File: config.mk
export PLATFORM = asap7
export DESIGN_NAME = mmss_timer
export DESIGN_NICKNAME = d
export VERILOG_FILES = /design/src/rtl/mmss_timer.sv
export SDC_FILE = /design/constraint.sdc
export NUM_CORES = 1
export LEC_CHECK = 0
export BUFFER_PORTS_ARGS = -buffer_cell BUFx2_ASAP7_75t_R
export CORE_MARGIN = 0.5
export CORE_UTILIZATION = 35
export CORNER = WC
export CTS_CLUSTER_DIAMETER = 40
export DETAILED_ROUTE_END_ITERATION = 8
export PLACE_DENSITY_LB_ADDON = 0.12
export SLEW_MARGIN = 20
export SYNTH_ARGS = -nofsm -noshare
export SYNTH_HDL_FRONTEND = slang
export SYNTH_SLANG_ARGS = --single-unit
File: constraint.sdc
# times in ps, capacitances in fF
create_clock -name clk -period 730 [get_ports clk]
set_input_delay 36.5 -clock clk [delete_from_list [all_inputs] [get_ports clk]]
set_output_delay 36.5 -clock clk [all_outputs]
set_load 2 [all_outputs]
File: src/rtl/mmss_timer.sv
// mmss_timer: MM:SS BCD up/down time source with load/start/stop/clear control.
// Define MMSS_ALARM_EN to add the al_min/al_sec alarm comparator and alarm pulse.
module mmss_timer #(
   parameter int TICK_DIV = 50000000,
   parameter int CNT_W    = 26
) (
   input  logic       clk,
   input  logic       rst,
   input  logic       start,
   input  logic       stop,
   input  logic       clear,
   input  logic       load,
   input  logic [3:0] ld_min_t,
   input  logic [3:0] ld_min_u,
   input  logic [3:0] ld_sec_t,
   input  logic [3:0] ld_sec_u,
   input  logic       down,
`ifdef MMSS_ALARM_EN
   input  logic [7:0] al_min,
   input  logic [7:0] al_sec,
   output logic       alarm,
`endif
   output logic [3:0] digit1,
   output logic [3:0] digit2,
   output logic [3:0] digit3,
   output logic [3:0] digit4,
   output logic       running,
   output logic       done,
   output logic       wrap,
   output logic       load_err
);

   typedef enum logic [1:0] {IDLE, RUN, PAUSE, EXPIRED} state_t;

   state_t           state_reg, state_next;
   logic [CNT_W-1:0] pre_reg, pre_next;
   logic [15:0]      dig_reg, dig_next;
   logic             running_reg, running_next;
   logic             done_reg, done_next;
   logic             wrap_reg, wrap_next;
   logic             lerr_reg, lerr_next;
`ifdef MMSS_ALARM_EN
   logic             alarm_reg, alarm_next;
`endif

   logic [15:0] ld_val, inc_val, dec_val, step_val;
   logic [4:0]  carry;
   logic [3:0]  borrow;
   logic [3:0]  ld_ok;
   logic        step;
   logic        dig_zero;

   // Digit vector layout is {min_t, min_u, sec_t, sec_u}; digit gi lives at [4*gi +: 4].
   assign ld_val    = {ld_min_t, ld_min_u, ld_sec_t, ld_sec_u};
   assign carry[0]  = 1'b1;
   assign borrow[0] = 1'b1;

   generate
      for (genvar gi = 0; gi < 4; gi++) begin : g_digit
         localparam logic [3:0] DMAX = (gi % 2 == 1) ? 4'd5 : 4'd9;
         logic [3:0] cur;
         assign cur = dig_reg[4*gi +: 4];
         assign inc_val[4*gi +: 4] = !carry[gi]  ? cur :
                                     (cur == DMAX) ? 4'd0 : cur + 4'd1;
         assign dec_val[4*gi +: 4] = !borrow[gi] ? cur :
                                     (cur == 4'd0) ? DMAX : cur - 4'd1;
         assign carry[gi+1] = carry[gi] && (cur == DMAX);
         if (gi < 3) begin : g_borrow
            assign borrow[gi+1] = borrow[gi] && (cur == 4'd0);
         end
         assign ld_ok[gi] = (ld_val[4*gi +: 4] <= DMAX);
      end
   endgenerate

   assign step_val = down ? dec_val : inc_val;
   assign step     = (state_reg == RUN) && (pre_reg == CNT_W'(TICK_DIV - 1));
   assign dig_zero = (dig_reg == 16'h0000);

   always_comb begin
      state_next = state_reg;
      pre_next   = pre_reg;
      dig_next   = dig_reg;
      done_next  = 1'b0;
      wrap_next  = 1'b0;
      lerr_next  = 1'b0;
`ifdef MMSS_ALARM_EN
      alarm_next = 1'b0;
`endif
      if (clear) begin
         dig_next   = 16'h0000;
         pre_next   = '0;
         state_next = IDLE;
      end else if (load) begin
         if (&ld_ok) begin
            dig_next   = ld_val;
            pre_next   = '0;
            state_next = IDLE;
         end else begin
            lerr_next = 1'b1;
         end
      end else if (stop) begin
         // The prescaler holds its value so a resume finishes the interrupted second.
         if (state_reg == RUN) state_next = PAUSE;
      end else begin
         case (state_reg)
            IDLE, PAUSE: begin
               if (start) begin
                  if (down && dig_zero) begin
                     state_next = EXPIRED;
                     done_next  = 1'b1;
                  end else begin
                     state_next = RUN;
                  end
               end
            end
            RUN: begin
               if (step) begin
                  pre_next = '0;
                  dig_next = step_val;
                  if (down) begin
                     if (dec_val == 16'h0000) begin
                        done_next  = 1'b1;
                        state_next = EXPIRED;
                     end
                  end else begin
                     wrap_next = carry[4];
                  end
`ifdef MMSS_ALARM_EN
                  alarm_next = (step_val == {al_min, al_sec});
`endif
               end else begin
                  pre_next = pre_reg + CNT_W'(1);
               end
            end
            default: ;
         endcase
      end
      running_next = (state_next == RUN);
   end

   always_ff @(posedge clk) begin
      if (rst) begin
         state_reg   <= IDLE;
         pre_reg     <= '0;
         dig_reg     <= 16'h0000;
         running_reg <= 1'b0;
         done_reg    <= 1'b0;
         wrap_reg    <= 1'b0;
         lerr_reg    <= 1'b0;
`ifdef MMSS_ALARM_EN
         alarm_reg   <= 1'b0;
`endif
      end else begin
         state_reg   <= state_next;
         pre_reg     <= pre_next;
         dig_reg     <= dig_next;
         running_reg <= running_next;
         done_reg    <= done_next;
         wrap_reg    <= wrap_next;
         lerr_reg    <= lerr_next;
`ifdef MMSS_ALARM_EN
         alarm_reg   <= alarm_next;
`endif
      end
   end

   assign digit1   = dig_reg[3:0];
   assign digit2   = dig_reg[7:4];
   assign digit3   = dig_reg[11:8];
   assign digit4   = dig_reg[15:12];
   assign running  = running_reg;
   assign done     = done_reg;
   assign wrap     = wrap_reg;
   assign load_err = lerr_reg;
`ifdef MMSS_ALARM_EN
   assign alarm    = alarm_reg;
`endif

endmodule

File: asap7_excerpts/config.mk
# Excerpt of asap7/config.mk
# The design's config.mk overrides what is set with ?=.
export DONT_USE_CELLS          = *x1p*_ASAP7* *xp*_ASAP7*
export DONT_USE_CELLS          += SDF* ICG*
export IO_PLACER_H             ?= M4
export IO_PLACER_V             ?= M5
export MIN_ROUTING_LAYER       ?= M2
export MIN_CLK_ROUTING_LAYER   ?= M4
export MAX_ROUTING_LAYER       ?= M7
File: asap7_excerpts/tech.lef
# Excerpt of asap7/lef/asap7_tech_1x_201209.lef
LAYER M2
  TYPE ROUTING ;
  DIRECTION HORIZONTAL ;
  WIDTH 0.018 ;
  PITCH 0.045 0.036 ;
END M2
LAYER M3
  TYPE ROUTING ;
  DIRECTION VERTICAL ;
  PITCH 0.036 ;
  WIDTH 0.018 ;
END M3
LAYER M4
  TYPE ROUTING ;
  DIRECTION HORIZONTAL ;
  PITCH 0.048 ;
  WIDTH 0.024 ;
END M4
LAYER M5
  TYPE ROUTING ;
  DIRECTION VERTICAL ;
  PITCH 0.048 ;
  WIDTH 0.024 ;
END M5
LAYER M6
  TYPE ROUTING ;
  DIRECTION HORIZONTAL ;
  PITCH 0.064 ;
  WIDTH 0.032 ;
END M6
LAYER M7
  TYPE ROUTING ;
  DIRECTION VERTICAL ;
  PITCH 0.064 ;
  WIDTH 0.032 ;
  TYPE ROUTING ;
  DIRECTION VERTICAL ;
END M7
# Excerpt of asap7/lef/asap7sc7p5t_28_R_1x_220121a.lef
SITE asap7sc7p5t
  CLASS CORE ;
  SIZE 0.054 BY 0.270 ;
END asap7sc7p5t
File: asap7_excerpts/setRC.tcl
# Excerpt of asap7/setRC.tcl
# kohm/um and fF/um, for estimates until the routed wires are extracted.
set_layer_rc -layer M2 -resistance 4.62311E-02 -capacitance 1.84542E-01
set_layer_rc -layer M3 -resistance 3.63251E-02 -capacitance 1.53955E-01
set_layer_rc -layer M4 -resistance 2.03083E-02 -capacitance 1.89434E-01
set_layer_rc -layer M5 -resistance 1.93005E-02 -capacitance 1.71593E-01
set_layer_rc -layer M6 -resistance 1.18619E-02 -capacitance 1.76146E-01
set_layer_rc -layer M7 -resistance 1.25311E-02 -capacitance 1.47030E-01
set_wire_rc -signal -resistance 3.23151E-02 -capacitance 1.73323E-01
set_wire_rc -clock -resistance 5.13971E-02 -capacitance 1.44549E-01
File: asap7_excerpts/cells.lib
/* Parts of the Liberty data used for synthesis and timing (excerpt, values as in the source).
   Cells: for some kinds of gate, the type with the most instances after synthesis (run 1). It also
   covers part of the worst setup path after layout (run 1). Delay tables are given for some arcs of
   that path, cut to the rows and columns near its slews and loads. Where several tables fit an
   arc's edges, the slowest sets its delay; tables that set no delay on this path are left out.
   Units and nominal conditions, the same in each file, are given once. Other cells, attributes and
   tables are omitted. */
/* asap7/lib/NLDM/asap7sc7p5t_AO_RVT_SS_nldm_211120.lib.gz */
library (asap7sc7p5t_AO_RVT_SS_nldm_211120) {
  delay_model : table_lookup;
  capacitive_load_unit (1,ff);
  leakage_power_unit : "1pW";
  time_unit : "1ps";
  voltage_unit : "1V";
  nom_temperature : 100;
  nom_voltage : 0.63;
  operating_conditions (PVT_0P63V_100C) {
    process : 1;
    temperature : 100;
    voltage : 0.63;
  }
  lu_table_template (delay_template_7x7_x1) {
    variable_1 : input_net_transition;
    variable_2 : total_output_net_capacitance;
  }
  cell (AOI211x1_ASAP7_75t_R) {
    area : 0.17496;
    pin (Y) {
      direction : output;
      function : "(!A1 * !B * !C) + (!A2 * !B * !C)";
      max_capacitance : 46.08;
      timing () {
        related_pin : "A1";
        timing_sense : negative_unate;
        timing_type : combinational;
        cell_rise (delay_template_7x7_x1) {
          index_1 ("20, 40");
          index_2 ("0.72, 1.44");
          values ( \
            "23.2441, 30.1498", \
            "26.7323, 34.0069" \
          );
        }
      }
    }
    pin (A1) {
      direction : input;
      capacitance : 0.760731;
    }
    pin (A2) {
      direction : input;
      capacitance : 0.842862;
    }
    pin (B) {
      direction : input;
      capacitance : 0.820116;
    }
    pin (C) {
      direction : input;
      capacitance : 0.904409;
    }
  }
}
/* asap7/lib/NLDM/asap7sc7p5t_INVBUF_RVT_SS_nldm_220122.lib.gz */
library (asap7sc7p5t_INVBUF_RVT_SS_nldm_211120) {
  cell (BUFx2_ASAP7_75t_R) {
    area : 0.0729;
    leakage_power () {
      value : 1885.9;
    }
    pin (Y) {
      direction : output;
      function : "A";
      max_capacitance : 92.16;
    }
    pin (A) {
      direction : input;
      capacitance : 0.5065;
    }
  }
  cell (INVx1_ASAP7_75t_R) {
    area : 0.04374;
    leakage_power () {
      value : 707.158;
    }
    pin (Y) {
      direction : output;
      function : "!A";
      max_capacitance : 46.08;
    }
    pin (A) {
      direction : input;
      capacitance : 0.578766;
    }
  }
}
/* asap7/lib/NLDM/asap7sc7p5t_SEQ_RVT_SS_nldm_220123.lib */
library (asap7sc7p5t_SEQ_RVT_SS_nldm_220123) {
  cell (DFFHQNx1_ASAP7_75t_R) {
    area : 0.2916;
    leakage_power () {
      value : 3148.24;
    }
    pin (QN) {
      direction : output;
      function : "IQN";
      max_capacitance : 46.08;
    }
    pin (CLK) {
      direction : input;
      capacitance : 0.446638;
    }
    pin (D) {
      direction : input;
      capacitance : 0.524726;
    }
    ff (IQN,IQNN) {
      clocked_on : "CLK";
      next_state : "!D";
    }
  }
}
/* asap7/lib/NLDM/asap7sc7p5t_SIMPLE_RVT_SS_nldm_211120.lib.gz */
library (asap7sc7p5t_SIMPLE_RVT_SS_nldm_211120) {
  lu_table_template (delay_template_7x7_x1) {
    variable_1 : input_net_transition;
    variable_2 : total_output_net_capacitance;
  }
  cell (AND3x1_ASAP7_75t_R) {
    area : 0.08748;
    leakage_power () {
      value : 1507.8;
    }
    pin (Y) {
      direction : output;
      function : "(A * B * C)";
      max_capacitance : 46.08;
    }
    pin (A) {
      direction : input;
      capacitance : 0.548668;
    }
    pin (B) {
      direction : input;
      capacitance : 0.511133;
    }
    pin (C) {
      direction : input;
      capacitance : 0.510343;
    }
  }
  cell (AND4x1_ASAP7_75t_R) {
    area : 0.10206;
    pin (Y) {
      direction : output;
      function : "(A * B * C * D)";
      max_capacitance : 46.08;
      timing () {
        related_pin : "A";
        timing_sense : positive_unate;
        timing_type : combinational;
        cell_rise (delay_template_7x7_x1) {
          index_1 ("80, 160");
          index_2 ("5.76, 11.52");
          values ( \
            "95.6346, 132.991", \
            "110.187, 148.354" \
          );
        }
      }
    }
    pin (A) {
      direction : input;
      capacitance : 0.553061;
    }
    pin (B) {
      direction : input;
      capacitance : 0.510941;
    }
    pin (C) {
      direction : input;
      capacitance : 0.507309;
    }
    pin (D) {
      direction : input;
      capacitance : 0.526481;
    }
  }
  cell (NAND2x1_ASAP7_75t_R) {
    area : 0.08748;
    leakage_power () {
      value : 1019.9;
    }
    pin (Y) {
      direction : output;
      function : "(!A) + (!B)";
      max_capacitance : 46.08;
    }
    pin (A) {
      direction : input;
      capacitance : 0.924899;
    }
    pin (B) {
      direction : input;
      capacitance : 0.924444;
    }
  }
  cell (OR3x1_ASAP7_75t_R) {
    area : 0.08748;
    pin (Y) {
      direction : output;
      function : "(A) + (B) + (C)";
      max_capacitance : 46.08;
      timing () {
        related_pin : "C";
        timing_sense : positive_unate;
        timing_type : combinational;
        cell_fall (delay_template_7x7_x1) {
          index_1 ("10, 20");
          index_2 ("0.72, 1.44, 2.88, 5.76");
          values ( \
            "44.2832, 49.8127, 58.8612, 74.3498", \
            "46.2898, 51.8108, 60.8392, 76.32" \
          );
        }
      }
    }
    pin (A) {
      direction : input;
      capacitance : 0.549179;
    }
    pin (B) {
      direction : input;
      capacitance : 0.510903;
    }
    pin (C) {
      direction : input;
      capacitance : 0.511424;
    }
  }
  cell (XNOR2x2_ASAP7_75t_R) {
    area : 0.16038;
    pin (Y) {
      direction : output;
      function : "(A * B) + (!A * !B)";
      max_capacitance : 92.16;
      timing () {
        related_pin : "B";
        timing_sense : negative_unate;
        timing_type : combinational;
        when : "!A";
        cell_fall (delay_template_7x7_x1) {
          index_1 ("10, 20, 40");
          index_2 ("1.44, 2.88");
          values ( \
            "52.9318, 58.5412", \
            "55.9515, 61.5495", \
            "61.3654, 66.9726" \
          );
        }
      }
    }
    pin (A) {
      direction : input;
      capacitance : 0.902191;
    }
    pin (B) {
      direction : input;
      capacitance : 0.858791;
    }
  }
}
# Use of the excerpt's cells after synthesis (run 1)
[synth_cells_by_type] cell_type="DFFHQNx1" count=48 area_um2=13.997
[synth_cells_by_type] cell_type="INVx1" count=41 area_um2=1.793
[synth_cells_by_type] cell_type="AND3x1" count=34 area_um2=2.974
[synth_cells_by_type] cell_type="BUFx2" count=34 area_um2=2.479
[synth_cells_by_type] cell_type="NAND2x1" count=29 area_um2=2.537
[synth_cells_by_type] cell_type="OR3x1" count=28 area_um2=2.449
[synth_cells_by_type] cell_type="AND4x1" count=22 area_um2=2.245
[synth_cells_by_type] cell_type="XNOR2x2" count=14 area_um2=2.245
[synth_cells_by_type] cell_type="AOI211x1" count=4 area_um2=0.700
[synth_cells_by_type] cell_type="types not in the excerpt (24)" count=208 area_um2=22.468
[synth_cells_by_type] cell_type="total" count=462 area_um2=53.888

# Worst setup path after layout (run 1), arc by arc
# With extracted wires. A load is pins plus wire; the timer also models wire resistance, so a delay can differ from the table's value at that load.
[layout_launch] kind="register to register" launch_clk_at_ps=85.8
[layout_path_arcs] cell_type="DFFHQNx1" arc="CLK->QN" edges="rise->rise" wire_delay_in_ps=0.0 in_slew_ps=37.9 load_fF=6.27 arc_delay_ps=124.8
[layout_path_arcs] cell_type="AND4x1" arc="A->Y" edges="rise->rise" wire_delay_in_ps=0.5 in_slew_ps=106.8 load_fF=8.70 arc_delay_ps=119.0
[layout_path_arcs] cell_type="BUFx2" arc="A->Y" edges="rise->rise" wire_delay_in_ps=1.4 in_slew_ps=139.6 load_fF=3.91 arc_delay_ps=66.5
[layout_path_arcs] cell_type="AND2x2" arc="A->Y" edges="rise->rise" wire_delay_in_ps=0.2 in_slew_ps=37.6 load_fF=2.48 arc_delay_ps=40.6
[layout_path_arcs] cell_type="XNOR2x2" arc="B->Y" edges="rise->fall" wire_delay_in_ps=0.2 in_slew_ps=29.1 load_fF=1.82 arc_delay_ps=59.9
[layout_path_arcs] cell_type="AND5x1" arc="C->Y" edges="fall->fall" wire_delay_in_ps=0.1 in_slew_ps=21.2 load_fF=0.80 arc_delay_ps=37.5
[layout_path_arcs] cell_type="OR3x1" arc="C->Y" edges="fall->fall" wire_delay_in_ps=0.1 in_slew_ps=14.8 load_fF=1.48 arc_delay_ps=51.0
[layout_path_arcs] cell_type="AOI211x1" arc="A1->Y" edges="fall->rise" wire_delay_in_ps=0.1 in_slew_ps=26.5 load_fF=0.62 arc_delay_ps=23.4
[layout_path_end] arrival_ps=611.1 required_time_ps=794.9 path_slack_ps=183.9

==> results of run 1 <==
[cells by family (layout without fill, tap and decap cells)]
group	count (synthesis)	after routing	synth area share [%]
DFF	48	48	26.0
AOI/OAI and AO/OA	113	113	24.0
buffers and inverters	87	99	10.1
xor gates and xnor gates	19	19	5.65
and+or+nand+nor	195	195	34.2
[worst max-delay path: cells and delay by family, from the launching register on]
| kind | cells | cell delay (ps) |
|---|---|---|
| buffers and inverters | 1 | 66 |
| and+or+nand+nor | 4 | 248 |
| AOI/OAI and AO/OA | 1 | 23 |
| xor gates and xnor gates | 1 | 60 |
| DFF | 1 | 125 |
[how the worst max path moves through the flow]
| stage | start | end | slack, ps | cells after the start |
|---|---|---|---|---|
| after floorplan | pre_reg[21] | dig_reg[6] | 225 | 7 |
| after global placement | dig_reg[7] | done | 192 | 6 |
| after detailed placement | dig_reg[3] | state_reg[1] | 192 | 7 |
| after CTS | dig_reg[3] | running | 188 | 7 |
| after global routing | dig_reg[3] | running | 164 | 7 |
| final | dig_reg[3] | running | 184 | 7 |
[where the power goes]
part	total, mW	switching [mW]	internal, mW	leakage, nW
sequential	0.0617	0.000405	0.0611	120
combinational	0.0162	0.00844	0.00714	629
clock	0.0415	0.0209	0.0206	18.6
total	0.119	0.0297	0.0889	768
[routing by layer]
layer / part of all wire (%) / track usage, %
M7: 0 / 0
M2: 43 / 21.3
M4: 6.1 / 2.48
M3: 49 / 18.3
M5: 2.1 / 1.82
M6: 0 / 0
[placed cells by master (no fill, tap or decap), types with 2 or more instances in the layout]
master,n
AO221x1,3
AND5x1,10
BUFx2,50
NOR3x1,3
AO22x1,4
AOI21x1,8
OR3x1,28
AOI221x1,2
XOR2x2,5
AND3x1,34
BUFx10,2
OA21x2,21
AND4x1,22
BUFx4,5
INVx1,41
DFFHQNx1,48
XNOR2x2,14
OR5x1,5
NAND2x1,29
NAND3x1,2
OAI21x1,19
OA211x2,23
NOR2x1,19
OR4x1,16
AO32x1,5
OR2x2,7
AND2x2,19
AOI211x1,4
AO21x1,22
[per-stage QoR]
step / cells / cell area (um^2) / utilization, % / total power, mW
global placement: 553 / 56.3 / 37.4 / 0.0805
floorplan: 462 / 53.9 / - / 0.0768
detailed placement: 553 / 56.3 / 37.4 / 0.0805
CTS: 564 / 57.5 / 38.3 / 0.120
global route: 564 / 57.5 / 38.3 / 0.123
finish: 564 / 57.5 / 38.3 / 0.119
[final cells by class]
| cell class | instances | area [um^2] |
|---|---|---|
| fill | 772 | 92.7 |
| multi-input combinational | 327 | 34.4 |
| sequential | 48 | 14.0 |
| timing repair buffer | 50 | 3.65 |
| tap | 90 | 2.62 |
| inverter | 41 | 1.79 |
| clock buffer | 8 | 1.04 |
[synth_stat cells, types with 21 or more instances]
master	count	area, um^2
OA21x2	21	2.14
DFFHQNx1	48	14.0
NAND2x1	29	2.54
AND4x1	22	2.25
AND3x1	34	2.97
OR3x1	28	2.45
OA211x2	23	2.68
BUFx2	34	2.48
AO21x1	22	1.92
INVx1	41	1.79
==> results.md, run 1 <==
- Status: finished, final reports clean
- Drt drc: 0
- Final worst setup slack: between 150 and 200 ps
- GP Congestion: 0.543
- NumNets Final: roughly 500
- Root buf cell: BUFx4
- Crit path max fanout: 12
- Leakage: approximately 770 nW
- Clock Skews: around 7.4 ps
- Period minus WS final: between 500 and 600 ps
- Type of the most critical hold path: in2reg
- Setup violators final: 0
- Critical path endpoint category: flip-flop
- Post-Syn Instances: approximately 460
- Die W: around 13 um
- Register area share after synthesis: 26.0%
- Antenna diodes: 0
- H-tree levels: 2
- RSZ-0062 raised after global routing: false
- Maximum vdd drop: a little over 0.8 mV
- Die area: approximately 180 um^2
- Hold_sp: stop
- Worst r2r dst: running
- Largest net degree at the start of global routing: 23
- TritonCTS clock tree: done
- Worst reg-to-reg setup slack: between 150 and 200 ps
- Max reg flops: 26
- Share of cells above drive strength 1: a little under a third
- Starting Density: 35.9%
- Synth Net Count: about 490
- Reg2reg path depth: 7
- Seq cells post-synth: 48
- M3 wire len: ~640 um
- Synth Area per Inst: ~0.12 um^2
- Slew Limit Headroom: between 50% and 60%
- HPWL Detailed: approximately 970 um
- Slew Limit Fails: 0
- Arrival time at the worst endpoint: 611 ps
- Synth async-reset ratio: 0%
- Vias per Instance: around 7.5
- Cts bufs inserted: 5
- Cells along the critical path: AND4x1 > BUFx2 > AND2x2 > XNOR2x2 > AND5x1 > OR3x1 > AOI211x1
- Initial DRC count: between 100 and 150
- Setup TNS Final: 0 ps
- DRT Pass-1 Iters: 4
- Power Density: about 2100 nW/um^2
- Fin. Hold Viols: 0
- Pre-CTS setup slack: approximately 190 ps
- Cell variety after synth: 33
- Final Cycle Share: around three quarters
- Vias in the first global route: 3965
- WHS: 2.62 ps
- Fmax: around 1800 MHz
- Area grow syn2layout: 6.74%
- IO Pins: 43
- Clock-pin slew of the registers on the worst-case setup and hold paths: between 40 and 50 ps
- MaxCap Viol Count: 0
- Gr usage total: 9.07%
- Worst path max stage delay: ~120 ps
- Worst r2r src: dig_reg[3]
- Mapped cell area: 53.9 um^2
- Port bufs: 42
- First-pass GRT wire length: between 2 and 2.5 mm
- Slowest cell on crit path: DFFHQNx1
- Critical Path RT: ~790 ps
- Die H: 13.4 um
- Std-Cell Rows: 45
- Top FF cell, synth: DFFHQNx1
- Clk buf depth: 2
- Final WL: 1.30 mm
- Synthesis Warnings: 1
- Worst Setup Path Type: reg2reg
- WHS Path Cells: 3
- Worst slew pin tran: around 160 ps
- Core ar.: roughly 150 um^2
- M4 WL: roughly 79 um
- Total gr overflow: 0
- WL M2: 554 um
- Post-CTS sizing: 0
- Vias: around 4200
- CTS sink cnt: 48
- Routed Antenna Nets: 0
- Crit start category: flip-flop
- Routed len/inst: 2.31 um
- Worst skew pair latency: slightly below 90 ps
- Post-CTS Hold Fix Bufs: 3
- Post-CTS setup buffers: 0
- Hold Path End: state_reg[0]
(Power assumes the default switching activity.)
==> inputs of run 2 (changes only) <==
==> constraint.sdc (replaced) <==
# times in ps, capacitances in fF
create_clock -name clk -period 553 [get_ports clk]
set_input_delay 27.65 -clock clk [delete_from_list [all_inputs] [get_ports clk]]
set_output_delay 27.65 -clock clk [all_outputs]
set_load 2 [all_outputs]
==> results.md, run 2 (synthesis results as in run 1) <==
- First-pass GRT wire length: between 2 and 2.5 mm
- Starting Density: between 30% and 40%
- Post-CTS sizing: 0
- H-tree levels: 2
- Root buf cell: BUFx4
- Clk buf depth: 2
- Total gr overflow: 0
- Pre-CTS setup slack: 56.9 ps
- Slew Limit Headroom: 55.7%
- Arrival time at the worst endpoint: around 570 ps
- Period minus WS final: ~510 ps
- Setup violators final: 0
- Area grow syn2layout: 11.2%
- GP Congestion: 0.538
- Placed cell area: 58.4 um^2
- Gr usage total: between 9 and 10%
- MaxCap Viol Count: 0
- Drt drc: 0
- WHS: approximately 6.4 ps
- Clock Skews: about 6.3 ps
- Post-route cell area: around 60 um^2
- Antenna diodes: 0
- Fmax: about 2000 MHz
- Leakage: slightly above 800 nW
- Vias per Instance: around 7.4
- Fin. Hold Viols: 0
- Seq. cell area: about 14 um^2
- Critical path endpoint category: flip-flop
- Worst skew pair latency: about 88 ps
- Final WL: 1.32 mm
- Vias in the first global route: between 4000 and 5000
- Power Density: about 2700 nW/um^2
- RSZ-0062 raised after global routing: false
- Post-CTS setup buffers: 0
- Final worst setup slack: 44.1 ps
- Share of cells above drive strength 1: between 30% and 40%
- Vias: 4412
- Routed Antenna Nets: 0
- Core ar.: between 150 and 200 um^2
- NumNets Final: about 530
- Initial DRC count: 102
- Crit path max fanout: 9
- Status: finished, final reports clean
- Maximum vdd drop: ~1.2 mV
- Crit start category: flip-flop
- Worst Setup Path Type: reg2reg
- IO Pins: between 40 and 50
- Multi-input logic area: between 30 and 40 um^2
- Routed len/inst: approximately 2.2 um
- Cts bufs inserted: 5
- Overall Power: approximately 160 uW
- Largest net degree at the start of global routing: 24
- Final Cycle Share: approximately 92%
- Die H: approximately 13 um
- CTS sink cnt: 48
- DRT Pass-1 Iters: 4
- Commonest non-fill, non-tap cell in the layout: BUFx2
- Clock-pin slew of the registers on the worst-case setup and hold paths: around 43 ps
- Port bufs: 42
- Std-Cell Rows: between 40 and 50
- Setup TNS Final: 0 ps
- Fillers: 789
- Max reg flops: 26
- Die area: about 180 um^2
- Critical Path RT: between 600 and 700 ps
- TritonCTS clock tree: done
- HPWL Detailed: approximately 1 mm
- Post-CTS Hold Fix Bufs: 5
- Most frequent cells in the layout: 80 x BUFx2, 48 x DFFHQNx1, 41 x INVx1
- Die W: 13.4 um
- Worst slew pin tran: 142 ps
- Slew Limit Fails: 0
- Type of the most critical hold path: in2reg
==> run 2: cell types whose count changed in the layout (fill, tap and decap cells not counted) <==
cell	change
BUFx10	-1
BUFx2	+30
BUFx24	+1
BUFx3	+1
BUFx4f	-1
==> run 2: area by class of cell <==
type | count | share of cell area, %
Inverter | 41 | 2.99
Multi-Input combinational cell | 327 | 57.5
Clock buffer | 7 | 1.92
Sequential cell | 48 | 23.4
Tap cell | 90 | 4.38
Timing Repair Buffer | 81 | 9.88
==> run 2: stage by stage <==
| step | util, % | cells |
|---|---|---|
| 3_5_place_dp | 38.9 | 582 |
| 3_3_place_gp | 38.9 | 582 |
| 4_1_cts | 39.9 | 594 |
| 6_report | 39.9 | 594 |
| 2_1_floorplan | - | 462 |
| 5_1_grt | 39.9 | 594 |
==> run 2: path summary, 6_finish.rpt <==
path,startpoint,to,slack (ps),depth (start not counted)
setup reg to reg,pre_reg[0],dig_reg[2],44,6
hold / removal,start,state_reg[0],6,4
hold reg to reg,pre_reg[6],pre_reg[6],92,1
setup / recovery,pre_reg[0],dig_reg[2],44,6
==> run 2: report_power, final <==
group          internal, mW  switching (mW)  total [mW]
clock network        0.0330          0.0275      0.0605
logic                0.0101          0.0118      0.0225
registers            0.0807        0.000263      0.0811
total                 0.124          0.0396       0.164
==> run 2: critical path: stages, from the launching register on <==
cell and delay, ps:
DFFHQNx1 116, OR3x1 70, OR3x1 62, OR4x1 74
AO21x1 73, OR4x1 70, AOI21x1 19
==> run 2: layer usage <==
metal	global-route usage (%)	wire length [um]	vias up
M7	0	0	-
M6	0	0	0
M5	2.26	31	0
M4	1.76	68	36
M3	18.5	662	211
M2	21.7	559	2430
M1	-	-	1735
